[src/rtl/branch_history_table.sv]
// -----------------------------------------------------------------------------
// branch_history_table
//
// Dynamic branch predictor. It holds a table of 2-bit saturating counters that
// is indexed by PC[INDEX_BITS+1:2]. Fetch reads the table combinationally.
// Execute trains the table with the resolved branch outcome. Execute also
// applies the comparator polarity inversion (BNE/BGE/BGEU) and flags a
// mispredict against the prediction that travelled down the pipeline.
//
// Optional build macro:
//   BHT_PERF_COUNTERS_EN - adds the branch_count / mispredict_count outputs.
//
// Ports:
//   clk              in   core clock; all state updates on the rising edge
//   reset            in   asynchronous, active-high; clears all state
//   fetch_pc         in   PC of the instruction in fetch
//   predict_taken    out  prediction for fetch_pc (combinational table read)
//   ex_valid         in   a conditional branch retires in execute this cycle
//   ex_pc            in   PC of the branch in execute
//   ex_cmp_out       in   comparator result (EQ/LT/LTU)
//   ex_invert        in   high for BNE/BGE/BGEU
//   ex_predicted     in   predict_taken sampled in fetch for this branch
//   actual_taken     out  ex_cmp_out ^ ex_invert
//   mispredict       out  ex_valid & (actual_taken != ex_predicted)
//   branch_count     out  (BHT_PERF_COUNTERS_EN) retired conditional branches
//   mispredict_count out  (BHT_PERF_COUNTERS_EN) mispredicted branches
// -----------------------------------------------------------------------------
module branch_history_table #(
   parameter int unsigned INDEX_BITS = 6
) (
   input  logic        clk,
   input  logic        reset,
   input  logic [31:0] fetch_pc,
   output logic        predict_taken,
   input  logic        ex_valid,
   input  logic [31:0] ex_pc,
   input  logic        ex_cmp_out,
   input  logic        ex_invert,
   input  logic        ex_predicted,
   output logic        actual_taken,
   output logic        mispredict
`ifdef BHT_PERF_COUNTERS_EN
   ,
   output logic [31:0] branch_count,
   output logic [31:0] mispredict_count
`endif
);

   localparam int unsigned ENTRIES = 1 << INDEX_BITS;

   // Per-entry 2-bit saturating counter. The MSB is the prediction.
   typedef enum logic [1:0] {
      STRONG_NT = 2'b00,
      WEAK_NT   = 2'b01,
      WEAK_T    = 2'b10,
      STRONG_T  = 2'b11
   } counter_t;

   counter_t                table_q [ENTRIES];
   logic [INDEX_BITS-1:0]   fetch_idx;
   logic [INDEX_BITS-1:0]   ex_idx;

   // Only the index bits of each PC are used. There are no tags, so PCs that
   // share an index alias to the same counter.
   assign fetch_idx = fetch_pc[INDEX_BITS+1:2];
   assign ex_idx    = ex_pc[INDEX_BITS+1:2];

   logic unused_pc_bits;
   assign unused_pc_bits = ^{fetch_pc[31:INDEX_BITS+2], fetch_pc[1:0],
                             ex_pc[31:INDEX_BITS+2], ex_pc[1:0]};

   // One saturating step toward the resolved outcome.
   function automatic counter_t step_counter(input counter_t cur, input logic taken);
      counter_t nxt;
      nxt = cur;
      unique case (cur)
         STRONG_NT: nxt = taken ? WEAK_NT  : STRONG_NT;
         WEAK_NT:   nxt = taken ? WEAK_T   : STRONG_NT;
         WEAK_T:    nxt = taken ? STRONG_T : WEAK_NT;
         STRONG_T:  nxt = taken ? STRONG_T : WEAK_T;
         default:   nxt = WEAK_NT;
      endcase
      return nxt;
   endfunction

   // ---------------------------------------------------------------------------
   // Execute-side resolution. This logic is independent of the table contents.
   // ---------------------------------------------------------------------------
   always_comb begin
      actual_taken = ex_cmp_out ^ ex_invert;
      mispredict   = ex_valid & (actual_taken != ex_predicted);
   end

   // ---------------------------------------------------------------------------
   // Fetch-side lookup. The read is combinational and has no write bypass, so a
   // same-cycle update to the same index shows up only from the next cycle.
   // ---------------------------------------------------------------------------
   always_comb begin
      predict_taken = (table_q[fetch_idx] == WEAK_T) ||
                      (table_q[fetch_idx] == STRONG_T);
   end

   // ---------------------------------------------------------------------------
   // Training. Execute performs at most one update per cycle. Reset has
   // priority over an update that is in flight.
   // ---------------------------------------------------------------------------
   always_ff @(posedge clk or posedge reset) begin
      if (reset) begin
         for (int unsigned i = 0; i < ENTRIES; i++) begin
            table_q[i] <= WEAK_NT;
         end
      end else if (ex_valid) begin
         table_q[ex_idx] <= step_counter(table_q[ex_idx], actual_taken);
      end
   end

`ifdef BHT_PERF_COUNTERS_EN
   // ---------------------------------------------------------------------------
   // Performance counters. They wrap modulo 2^32.
   // ---------------------------------------------------------------------------
   always_ff @(posedge clk or posedge reset) begin
      if (reset) begin
         branch_count     <= '0;
         mispredict_count <= '0;
      end else begin
         if (ex_valid) begin
            branch_count <= branch_count + 32'd1;
         end
         if (mispredict) begin
            mispredict_count <= mispredict_count + 32'd1;
         end
      end
   end
`endif

endmodule

[config.mk]
export PLATFORM = ihp-sg13g2
export DESIGN_NAME = branch_history_table
export DESIGN_NICKNAME = d
export VERILOG_FILES = /design/src/rtl/branch_history_table.sv
export SDC_FILE = /design/constraint.sdc
export NUM_CORES = 1
export LEC_CHECK = 0
export ABC_AREA = 1
export ABC_CLOCK_PERIOD_IN_PS = 4300
export BUFFER_PORTS_ARGS = -buffer_cell sg13g2_buf_2
export CAP_MARGIN = 20
export CORE_ASPECT_RATIO = 1.4
export CORE_UTILIZATION = 45
export CTS_CLUSTER_DIAMETER = 40
export DETAILED_ROUTE_END_ITERATION = 12
export PLACE_DENSITY = 0.64
export REMOVE_ABC_BUFFERS = 1
export SLEW_MARGIN = 20
export SYNTH_ARGS = -nofsm -noshare
export SYNTH_HDL_FRONTEND = slang
export SYNTH_SLANG_ARGS = --single-unit
export TNS_END_PERCENT = 30
[constraint.sdc]
create_clock -name clk -period 4.3 [get_ports clk]
set_clock_uncertainty 0.1 [all_clocks]
set_input_delay 0.215 -clock clk [delete_from_list [all_inputs] [get_ports clk]]
set_output_delay 0.215 -clock clk [all_outputs]
set_load 0.005 [all_outputs]
**Yosys cells after proc, flatten, opt, wreduce, memory -nomap -nowiden**

Cells that the tools add are included.

- Word-level logic and storage cells: 95
- Bits in registers: 128
- Output and inout bits: 3

- Equal/unequal tests: 6
- Bitwise logic cells: 4
- Order comparisons: 3
- Reductions and logical operators: 3
- Muxes and demuxes: 15

Operators with widths:

| operator | count |
|---|---|
| $bwmux W128 | 1 |
| $bmux W2 S6 | 2 |
| $mux W2 | 8 |
| $ge A7 B7 Y1 const B | 2 |
| $not A6 Y7 | 2 |
| $demux W2 S6 | 1 |
| $eq A2 B2 Y1 const B | 4 |
| $pmux W2 S4 | 1 |
| $lt A7 B1 Y1 const B | 1 |
| $eq A2 B1 Y1 const B | 1 |
| $logic_not A2 Y1 | 1 |
| $mux W1 | 2 |
| $and A1 B1 Y1 | 1 |
| $logic_and A1 B1 Y1 | 1 |
| $logic_or A1 B1 Y1 | 1 |
| $ne A1 B1 Y1 | 1 |
| $xor A1 B1 Y1 | 1 |

**Depth between registers and ports, before layout**

Gate-level depths: netlist of the first run.

- Word-level depth: 8
- Depth in mapped cells: 19
- Gate-level depth less buffers: 14

**Worst setup path after synthesis of the first run**

No wires, ideal clock.

- Path type: in2reg
- Start point: in ex_pc[2]
- End point: reg table_q[124] (netlist name)
- Data required time: 4.083 ns
- Setup time: 0.117 ns
- Stages on the path: 18
- Slack: 2.786 ns
- Arrival time: 1.296 ns
- Cells stage by stage: buf_8 -> inv_8 -> nor2b_1 -> buf_8 -> buf_8 -> nand2_1 -> nand2_2 -> nor2_2 -> nand2_1 -> nand2_2 -> nand2_2 -> nor2_2 -> nand3_1 -> nand2_2 -> buf_8 -> buf_8 -> nand3_1 -> nand2_1

- Longest elaborated chain between the ends: 8
- Elaborated cells on any way between the ends: 16

RTL lines:

| item | line | RTL |
|---|---|---|
| from (decl) | 36 | `input logic [31:0] ex_pc,` |
| $not A6 Y7 (implied by the code) (*) | 113 | `table_q[ex_idx] <= step_counter(table_q[ex_idx], actual_taken);` |
| $bmux W2 S6 | 113 |  |
| $mux W2 (implied by the code) (2 in series) | 113 |  |
| $eq A2 B2 Y1, or another cell as far along | 76 | `unique case (cur)` |
| $pmux W2 S4 | 76 |  |
| $mux W2 | 112 | `end else if (ex_valid) begin` |
| $bwmux W128 (*) | 113 |  |
| to (signal, indexed assignment) | 113 |  |
| to (decl) | 59 | `counter_t table_q [ENTRIES];` |

Mark *: on every way between the ends. The rest lies on a longest branch, timed or not. The select of a mux whose other input is x is not followed.
A chain may end at the register's enable or synchronous reset.

**Worst setup path after layout of the first run**

- Start point: in ex_pc[2]
- End point: reg table_q[41] (netlist name)

Same word-level chain as after synthesis.

==> run_results.csv, run 1 <==
group,metric,value,unit
timing,fin_crit_sh,0.6131,
setup_path,critPathRequiredTime,4450,ps
cells_and_area,register_area,6271,um2
placement,hpwl,25.40,mm
synthesis,seq_area_frac_synth,0.4322,
floorplan,n_tap_cell,0,
synthesis,syn_area,14510,um2
outcome,outcome,"complete, but fails checks",
setup_path,worstPathMaxFanout,8,
routing,wl_metal2,17.40,mm
setup_path,critical_path_class,"primary input to flip-flop",
cts,cts_resized,0,
cts,numCtsBuffers,49,
cells_and_area,multi_input_area,6751,um2
routing,first_pass_iters,4,
floorplan,coreArea,31430,um2
placement,gp_congestion,0.4747,
global_routing,grt_max_degree,17,
cts,postCtsHoldBufs,0,
cells_and_area,nFillCells,1875,
timing,finalMaxSlewViolations,0,
timing,fmax,0.3793,GHz
synthesis,synth_warnings,1,
routing,wl,34.32,mm
cts,clk_latency,370,ps
cells_and_area,fin_util,0.5085,
timing,setup_viol,0,
placement,portBuffers,20,
synthesis,synth_cell_type_count,27,
run,maxCapViolations,0,
cts,postCtsSetupBuffers,0,
floorplan,die-width,186.8,um
routing,wl_per_cell,28.27,um
cells_and_area,largest_register_ffs,128,
cts,tritoncts,"done",
floorplan,die_area,46210,um2
timing,layout_min_cycle_time,2636,ps
setup_path,reg2reg_to,"table_q[32]",
cts,ctsRootBufferMaster,"buf_8",
synthesis,syn_avg_cell_area,13.11,um2
pwr,p_total,3.843,mW
timing,tns,0,ps
placement,dp.cells,1165,
global_routing,grt_pass1_wl,51.76,mm
timing,timing_worst_slew_pin_value,424.0,ps
global_routing,grt_usage,0.1003,
routing,drt_iter0_markers,462,
setup_path,end_kind,"flip-flop",
floorplan,start_util,0.4615,
outcome,violations,"fanout limit",
timing,hold_slack,123.9,ps
timing,relSlewSlack,0.8309,
global_routing,antenna_found_initial,0,
setup_path,ff2ff_path_depth,15,
floorplan,fp-row-count,55,
cells_and_area,reg_top3,"table_q: 128 flops",
timing,hold_violations,0,
cells_and_area,layout-drive-gt1-share,0.07990,
cells_and_area,area_delta_synth_final,10.18,%
routing,detail-route-antenna-nets,0,
cts,clkSinkCount,128,
cts,cts_max_path_buffers,3,
synthesis,synth_seq_cells,128,
min_path,min_path_type,"primary input to asynchronous set/reset pin",
pwr,ir_worst_vdd,24930,uV
floorplan,die_y,247.5,um
cts,h-tree-depth,5,
cells_and_area,diodes,0,
timing,drv_fanout,1,
routing,dr_wl_metal3,14.53,mm
timing,rsz0062_at_grt,"no",
setup_path,cp-start-kind,"primary input",
synthesis,synth_cells,1107,
global_routing,grt_pass1_vias,7282,
global_routing,grt-ovfl-total,0,
cells_and_area,top_register,"table_q",
routing,drc_errors,0,
routing,avgViaCountPerCell,6.322,
floorplan,ios,73,
pwr,p_leak,1036,nW
setup_path,reg2reg_from,"table_q[31]",
routing,vias,7675,
routing,wl_metal4,2.361,mm
setup_path,critPathArrivalTime,2780,ps
cells_and_area,fin_nets,1286,
setup_path,rrSetupSlack,2150,ps
cts,clk_pin_slew_worst_paths,20,ps
cells_and_area,fin_cells,1214,
pwr,cellPowerDensity,240.4,nW/um2
[final cells by class]
class	instances	share of cell area
Multi-Input combinational cell	817	0.4224
Timing Repair Buffer	111	0.05289
Inverter	109	0.03837
Sequential cell	128	0.3923
Clock buffer	49	0.09410
[power by group]
group / internal [mW] / switching [mW]
logic: 0.137 / 0.226
clock network: 1.10 / 0.448
registers: 1.85 / 0.0787
total: 3.09 / 0.752
[per-stage QoR]
| stage | instance area, um2 | worst slack (ps) |
|---|---|---|
| 4_1_cts | 15980 | 1716 |
| 6_report | 15980 | 1664 |
| 3_3_place_gp | 14480 | 1336 |
| 5_1_grt | 15980 | 1477 |
| 3_5_place_dp | 14480 | 1327 |
| 2_1_floorplan | 13640 | 991.5 |
[synth_stat cells, drive strengths merged]
cell / number / area share
nor2b: 4 / 0.0028
a221oi: 2 / 0.0020
dfrbpq: 128 / 0.43
a21oi: 32 / 0.020
nand2: 376 / 0.19
nand3b: 1 / 0.00088
xnor2: 1 / 0.0010
nor2: 116 / 0.060
inv: 109 / 0.042
nand3: 163 / 0.10
o21ai: 42 / 0.026
mux2: 10 / 0.013
a22oi: 11 / 0.0082
buf: 53 / 0.060
a21o: 1 / 0.00088
nand2b: 43 / 0.027
nor3: 15 / 0.011
[how the worst max path moves through the flow]
| stage | start | end | depth (start not counted) |
|---|---|---|---|
| after floorplan | ex_pc[2] | table_q[0] | 13 |
| after global placement | ex_pc[2] | table_q[33] | 19 |
| after detailed placement | ex_pc[2] | table_q[41] | 19 |
| after CTS | ex_pc[2] | table_q[41] | 19 |
| after global routing | ex_pc[2] | table_q[43] | 19 |
| final | ex_pc[2] | table_q[41] | 19 |
[layout by cell type, fill, tap and decap left out, types with 16 or more instances in the layout]
| cell type | synthesis | routed |
|---|---|---|
| buf_2 | 7 | 22 |
| o21ai_1 | 42 | 42 |
| nand2b_1 | 43 | 43 |
| inv_1 | 106 | 106 |
| buf_8 | 22 | 33 |
| a21oi_1 | 32 | 32 |
| buf_16 | 0 | 16 |
| nand2_1 | 365 | 365 |
| dfrbpq_1 | 128 | 128 |
| nor2_1 | 109 | 109 |
| nand3_1 | 163 | 163 |
| buf_1 | 8 | 89 |
[cells by family (layout without fill, tap and decap cells)]
family / count (synthesis) / count (layout) / synth area share
buffers and inverters: 162 / 269 / 0.1024
DFF: 128 / 128 / 0.4322
xor gates and xnor gates: 1 / 1 / 0.001001
and+or+nand+nor: 718 / 718 / 0.3945
AOI/OAI and AO/OA: 88 / 88 / 0.05738
muxes: 10 / 10 / 0.01251
[worst max-delay path, cell delays in order]
cell     delay (ps)
buf_2           140
buf_1           250
inv_8            50
buf_1           190
nor3_2          390
nand2_1         120
nand2_1          70
nor2_2           40
nand2_1          40
nand2_1          50
nand2_1          60
nor2_2           50
nand3_1          60
buf_1           200
buf_1           240
buf_1           220
buf_1           230
nand3_1         120
nand2_1          40
[metal layers]
layer,track usage,vias to the layer above,part of all wire
Metal2,0.2566,3512,0.51
Metal3,0.1527,315,0.42
Metal1,-,3846,-
Metal5,0,-,0.00070
Metal4,0.0004691,2,0.069
No activity file was read; power rests on OpenSTA's default activity.
==> run 2: changes to the inputs <==
Settings changed: ABC_AREA 1 to 0, ABC_CLOCK_PERIOD_IN_PS 4300 to 2100, PLACE_DENSITY 0.64 to 0.67.
Clock period 4.3 ns to 2.1 ns, I/O delays scaled along.
==> run 2 against run 1 <==
The run still ends with fanout limit unresolved. Clock power is 100% higher. Sequential share of layout area grew 3.2 points. Critical path type is now flip-flop to flip-flop. Total power grew 120%. Count of clock-buffer cells in the layout did not move. Sequential cell count is the same. Non-clock buffer count is 8 higher. Critical path depth is 9 lower. Register-to-register slack worse by 1800 ps. Hold slack lost 22 ps. First-iteration DRC count decreased by 20%. Highest routed layer unchanged.
==> run_results.csv, run 2 <==
group,metric,value,unit
synthesis,syn_avg_cell_area,19.70,um2
cts,postCtsSetupBuffers,0,
timing,fin_crit_sh,0.8269,
timing,fmax,0.5759,GHz
cts,clk_latency,370,ps
cells_and_area,diodes,0,
cells_and_area,top_register,"table_q",
pwr,power_frac_seq,0.502,
setup_path,critPathRequiredTime,2240,ps
synthesis,synth-main-ff-cell,"dfrbpq_1",
routing,drt_iter0_markers,368,
cts,postCtsHoldBufs,0,
cells_and_area,area_delta_synth_final,13.41,%
global_routing,grt_usage,0.08750,
pwr,switching_share,0.1895,
global_routing,grt_max_degree,17,
timing,hold_slack,102.3,ps
cts,clk_pin_slew_worst_paths,20,ps
timing,timing_worst_slew_pin_value,413.7,ps
placement,portBuffers,20,
pwr,power_frac_comb,0.123,
synthesis,syn_area,13040,um2
timing,drv_fanout,1,
cells_and_area,mostFrequentLayoutCell,"nor2_1",
pwr,internal_power,6.770,mW
cts,cts_resized,0,
timing,relSlewSlack,0.8350,
setup_path,critical_path_class,"flip-flop to flip-flop",
routing,wl,26.93,mm
setup_path,critPathArrivalTime,1880,ps
pwr,clkPwrFrac,0.375,
pwr,p_leak,952.7,nW
floorplan,die_area,42290,um2
synthesis,synth_warnings,1,
floorplan,n_tap_cell,0,
global_routing,grt_pass1_vias,5727,
synthesis,synth_largest_area_cell,"dfrbpq_1",
synthesis,seq_area_frac_synth,0.4809,
setup_path,end_kind,"flip-flop",
routing,detail-route-antenna-nets,0,
floorplan,start_util,0.4622,
cts,tritoncts,"done",
global_routing,antenna_found_initial,0,
outcome,violations,"fanout limit",
timing,tns,0,ps
timing,hold_violations,0,
floorplan,coreArea,28210,um2
cts,cts_max_path_buffers,3,
routing,avgViaCountPerCell,7.264,
routing,wl_per_cell,34.52,um
cts,clkSinkCount,128,
synthesis,yosys-top-cells-count,"132 x nor2_1, 128 x dfrbpq_1, 79 x a21oi_1",
setup_path,worstPathMaxFanout,8,
synthesis,synth_cells,662,
cells_and_area,largest_register_ffs,128,
pwr,ir_worst_vdd,11410,uV
pwr,cellPowerDensity,564.9,nW/um2
run,maxCapViolations,0,
cells_and_area,reg_top3,"table_q: 128 flops",
timing,finalMaxSlewViolations,0,
routing,first_pass_iters,5,
synthesis,synth.top_cell.area_share,0.4809,
cts,numCtsBuffers,49,
floorplan,die_y,236.4,um
cts,h-tree-depth,5,
timing,rsz0062_at_grt,"no",
timing,setup_viol,0,
placement,gp_congestion,0.5030,
synthesis,synth_cell_type_count,34,
placement,hpwl,20.52,mm
synthesis,synth_most_common_cell,"nor2_1",
min_path,min_path_type,"primary input to flip-flop",
global_routing,grt-ovfl-total,0,
setup_path,cp-start-kind,"flip-flop",
timing,layout_min_cycle_time,1737,ps
outcome,outcome,"complete, but fails checks",
pwr,power_switching,1.583,mW
pwr,p_total,8.355,mW
routing,drc_errors,0,
synthesis,yosys-top-cells-area,"dfrbpq_1 48%, mux2_1 10%, mux4_1 9.1%, nor2_1 7.3%, a21oi_1 5.5%",
synthesis,synth_seq_cells,128,
floorplan,die-width,178.9,um
cells_and_area,mostFrequentLayoutCells,"132 x nor2_1, 128 x dfrbpq_1, 79 x a21oi_1, 75 x mux2_1, 62 x buf_1",
routing,vias,5666,
floorplan,ios,73,
cells_and_area,fin_nets,852,
cts,ctsRootBufferMaster,"buf_8",
cells_and_area,fin_util,0.5242,
floorplan,fp-row-count,52,
cells_and_area,layout-drive-gt1-share,0.1474,
global_routing,grt_pass1_wl,41.32,mm
-- run 2: changes by cell type after synthesis, sizes merged, moves of 8 or more --
cell	delta
mux2	+65
nor3	-8
nand3	-154
nand2b	-20
mux4	+31
and2	+8
nor2	+18
o21ai	-25
a221oi	+11
inv	-81
a21oi	+48
nand2	-359
-- run 2: final timing paths --
check,from,endpoint,depth (start not counted),slack [ps]
min reg2reg,table_q[12],table_q[12],1,220
max in group asynchronous,reset,table_q[12],5,1240
max reg2reg,table_q[71],table_q[54],10,360
min,ex_valid,table_q[65],5,100
max,table_q[71],table_q[54],10,360
min in group asynchronous,reset,table_q[122],3,160
-- run 2: area by class of cell --
type	count	area, um2
fill	1500	13420
inverter	28	156.0
timing repair buffer	119	1228
multi-input combinational	456	5630
sequential	128	6271
clock buffer	49	1504
-- run 2: kinds of logic (layout without fill, tap and decap cells) --
group / Yosys count / in the layout / share of synthesized area
AND/OR/NAND/NOR: 218 / 218 / 0.1347
AO/OA/AOI/OAI: 130 / 130 / 0.09986
flip-flops: 128 / 128 / 0.4809
multiplexers: 106 / 106 / 0.1949
buffers and inverters: 78 / 196 / 0.08738
XOR/XNOR: 2 / 2 / 0.002226
-- run 2: per-stage QoR --
stage               cells  worst slack [ps]  area, um2
floorplan             612            -501.8      12060
global placement      731             106.9      13290
detailed placement    731             69.48      13290
CTS                   780             409.1      14790
global route          780             311.4      14790
finish                780             363.4      14790
-- run 2: critical path, cell delays in order, from the launching register on --
cell and delay [ps]:
dfrbpq_1 210, mux2_1 140, a221oi_1 150, a21o_1 110
a21oi_1 80, nor3_2 170, a21oi_1 120, a21oi_2 160
buf_2 190, buf_8 110, mux2_1 90
-- run 2: routing by layer --
layer   GRT usage  vias to the layer above  wire [um]
Metal1          -                     2711          -
Metal2     0.2282                     2712      14010
Metal3     0.1223                      239      10690
Metal4    0.01122                        4       2152
Metal5          0                        -         77
-- run 2: power groups by stage --
stage | Clock [mW] | Sequential, mW | Combinational, mW
after global placement | 0 | 4.19 | 0.987
final | 3.13 | 4.19 | 1.03
after CTS | 3.15 | 4.19 | 1.03
after detailed placement | 0 | 4.21 | 1.02
after floorplan | 0 | 4.13 | 0.621
after global routing | 3.27 | 4.23 | 1.12
==> run 3: changes to the inputs <==
Settings changed: ABC_CLOCK_PERIOD_IN_PS 2100 to 1450.
Clock period 2.1 ns to 1.45 ns, I/O delays scaled along.
==> run 3 against run 2 <==
Cell count is 26% higher. First-iteration DRC count is 52% higher. Non-clock buffer count is 204 higher. Sequential power is 43% higher. The flow finishes with violations (fanout limit, setup timing). Global-route usage is 1.1 points higher. Core utilization is 8.5 points higher. Total power is 53% higher. Sequential cell count stayed put. Die area stayed put. Largest cell class unchanged. Register-to-register slack worse by 600 ps. Sequential share of layout area is 5.8 points lower. Hold slack worse by 77 ps.
==> run_results.csv, run 3 (synthesized netlist as in run 2, its figures left out) <==
group,metric,value,unit
pwr,ir_worst_vdd,11750,uV
timing,timing_worst_slew_pin_value,251.5,ps
timing,setup_slack,-238.7,ps
global_routing,grt_max_degree,17,
timing,setup_viol,129,
routing,dr_wl_metal3,11.58,mm
placement,gp_congestion,0.4943,
min_path,min_path_type,"primary input to asynchronous set/reset pin",
cts,clkSinkCount,128,
cells_and_area,register_area,6289,um2
placement,dp.cells,923,
outcome,outcome,"complete, but fails checks",
routing,wl_metal4,2.374,mm
cts,ctsRootBufferMaster,"buf_8",
cells_and_area,area_delta_synth_final,31.71,%
timing,layout_min_cycle_time,1689,ps
cts,numCtsBuffers,49,
setup_path,critPathRequiredTime,1600,ps
routing,first_pass_iters,4,
cells_and_area,mostFrequentLayoutCell,"buf_1",
run,maxCapViolations,0,
routing,avgViaCountPerCell,6.637,
routing,drc_errors,0,
floorplan,coreArea,28210,um2
cells_and_area,diodes,0,
pwr,cellPowerDensity,744.2,nW/um2
timing,fmax,0.5922,GHz
cts,clk_pin_slew_worst_paths,20,ps
timing,drv_fanout,1,
setup_path,end_kind,"flip-flop",
cts,cts_max_path_buffers,3,
floorplan,fp-row-count,52,
placement,portBuffers,20,
timing,finalMaxSlewViolations,0,
floorplan,die_y,236.4,um
floorplan,die-width,178.9,um
cells_and_area,mostFrequentLayoutCells,"214 x buf_1, 132 x nor2_1, 118 x dfrbpq_1, 75 x mux2_1, 61 x buf_8",
setup_path,cp-start-kind,"flip-flop",
floorplan,n_tap_cell,0,
cells_and_area,largest_register_ffs,128,
floorplan,die_area,42290,um2
cells_and_area,fin_util,0.6088,
placement,hpwl,22.85,mm
global_routing,grt_pass1_wl,46.45,mm
cts,postCtsHoldBufs,0,
global_routing,grt_pass1_vias,6470,
routing,drt_iter0_markers,558,
cells_and_area,reg_top3,"table_q: 128 flops",
routing,wl_per_cell,31.42,um
cells_and_area,layout-drive-gt1-share,0.2236,
timing,rsz0062_at_grt,"yes",
cells_and_area,top_register,"table_q",
floorplan,ios,73,
cells_and_area,nFillCells,1343,
routing,detail-route-antenna-nets,0,
cells_and_area,fin_nets,1056,
setup_path,critical_path_class,"flip-flop to flip-flop",
timing,hold_violations,0,
global_routing,antenna_found_initial,0,
global_routing,grt_usage,0.09886,
cts,tritoncts,"done",
pwr,p_leak,847.0,nW
cts,clk_latency,380,ps
floorplan,start_util,0.4622,
cells_and_area,multi_input_area,5864,um2
cells_and_area,fin_cells,984,
timing,relSlewSlack,0.8997,
routing,wl,30.92,mm
setup_path,worstPathMaxFanout,6,
routing,wl_metal2,16.92,mm
pwr,p_total,12.78,mW
timing,fin_crit_sh,1.165,
routing,vias,6531,
global_routing,grt-ovfl-total,0,
setup_path,critPathArrivalTime,1840,ps
cts,h-tree-depth,5,
outcome,violations,"fanout limit, setup timing",
[run 3: critical path, stage by stage, from the launching register on]
cell      delay, ps
dfrbpq_1        190
nand2b_1         60
nand3_1          60
a22oi_1          80
o21ai_1         200
and4_1          220
and3_1          150
a21oi_2          90
buf_8           110
buf_8            90
buf_2            90
mux2_1          130
[run 3: per-stage QoR]
| step | setup slack, ps | setup TNS (ps) | hold slack [ps] | area [um2] |
|---|---|---|---|---|
| after floorplan | -1119 | -176690 | 103.3 | 12060 |
| after global placement | -442.8 | -49020 | 208.1 | 14910 |
| after detailed placement | -503.1 | -54160 | 209.1 | 14910 |
| after CTS | -170.9 | -17590 | 16.73 | 16710 |
| after global routing | -282.1 | -30210 | 37.55 | 17180 |
| final | -238.7 | -23660 | 25.09 | 17180 |
[run 3: where the power goes]
part	switching, mW	internal, mW
combinational	0.983	1.23
clock	1.30	3.26
sequential	0.253	5.75
total	2.54	10.2
[run 3: final timing paths]
kind | slack, ps | start | end | cells past startpoint
worst max-delay path | -240 | table_q[58] | table_q[64] | 11
worst min-delay path | 30 | reset | table_q[114] | 2
worst max register to register | -240 | table_q[58] | table_q[64] | 11
worst min register to register | 220 | table_q[96] | table_q[96] | 1
max in group asynchronous | 780 | reset | table_q[32] | 4
min in group clk | 70 | ex_valid | table_q[5] | 5
[run 3: routing by layer]
layer / global-route usage / part of all wire
Metal2: 0.2707 / 0.55
Metal3: 0.1337 / 0.37
Metal4: 0.005454 / 0.077
Metal5: 0 / 0.0015
[run 3: final cells by class]
class                   count  share of cell area
clock buffers              49             0.08758
inverters                  28            0.009085
multi-input cells         456              0.3414
flip-flops and latches    128              0.3662
repair buffers            323              0.1958
[run 3: what timing repair did]
item | CTS | global route
gates resized for setup | 33 | 59
endpoints found under the setup margin | 129 | 129
pin swaps | 6 | 15
setup buffers | 5 | 8
gates cloned | 0 | 0
hold endpoints to repair | 0 | 0
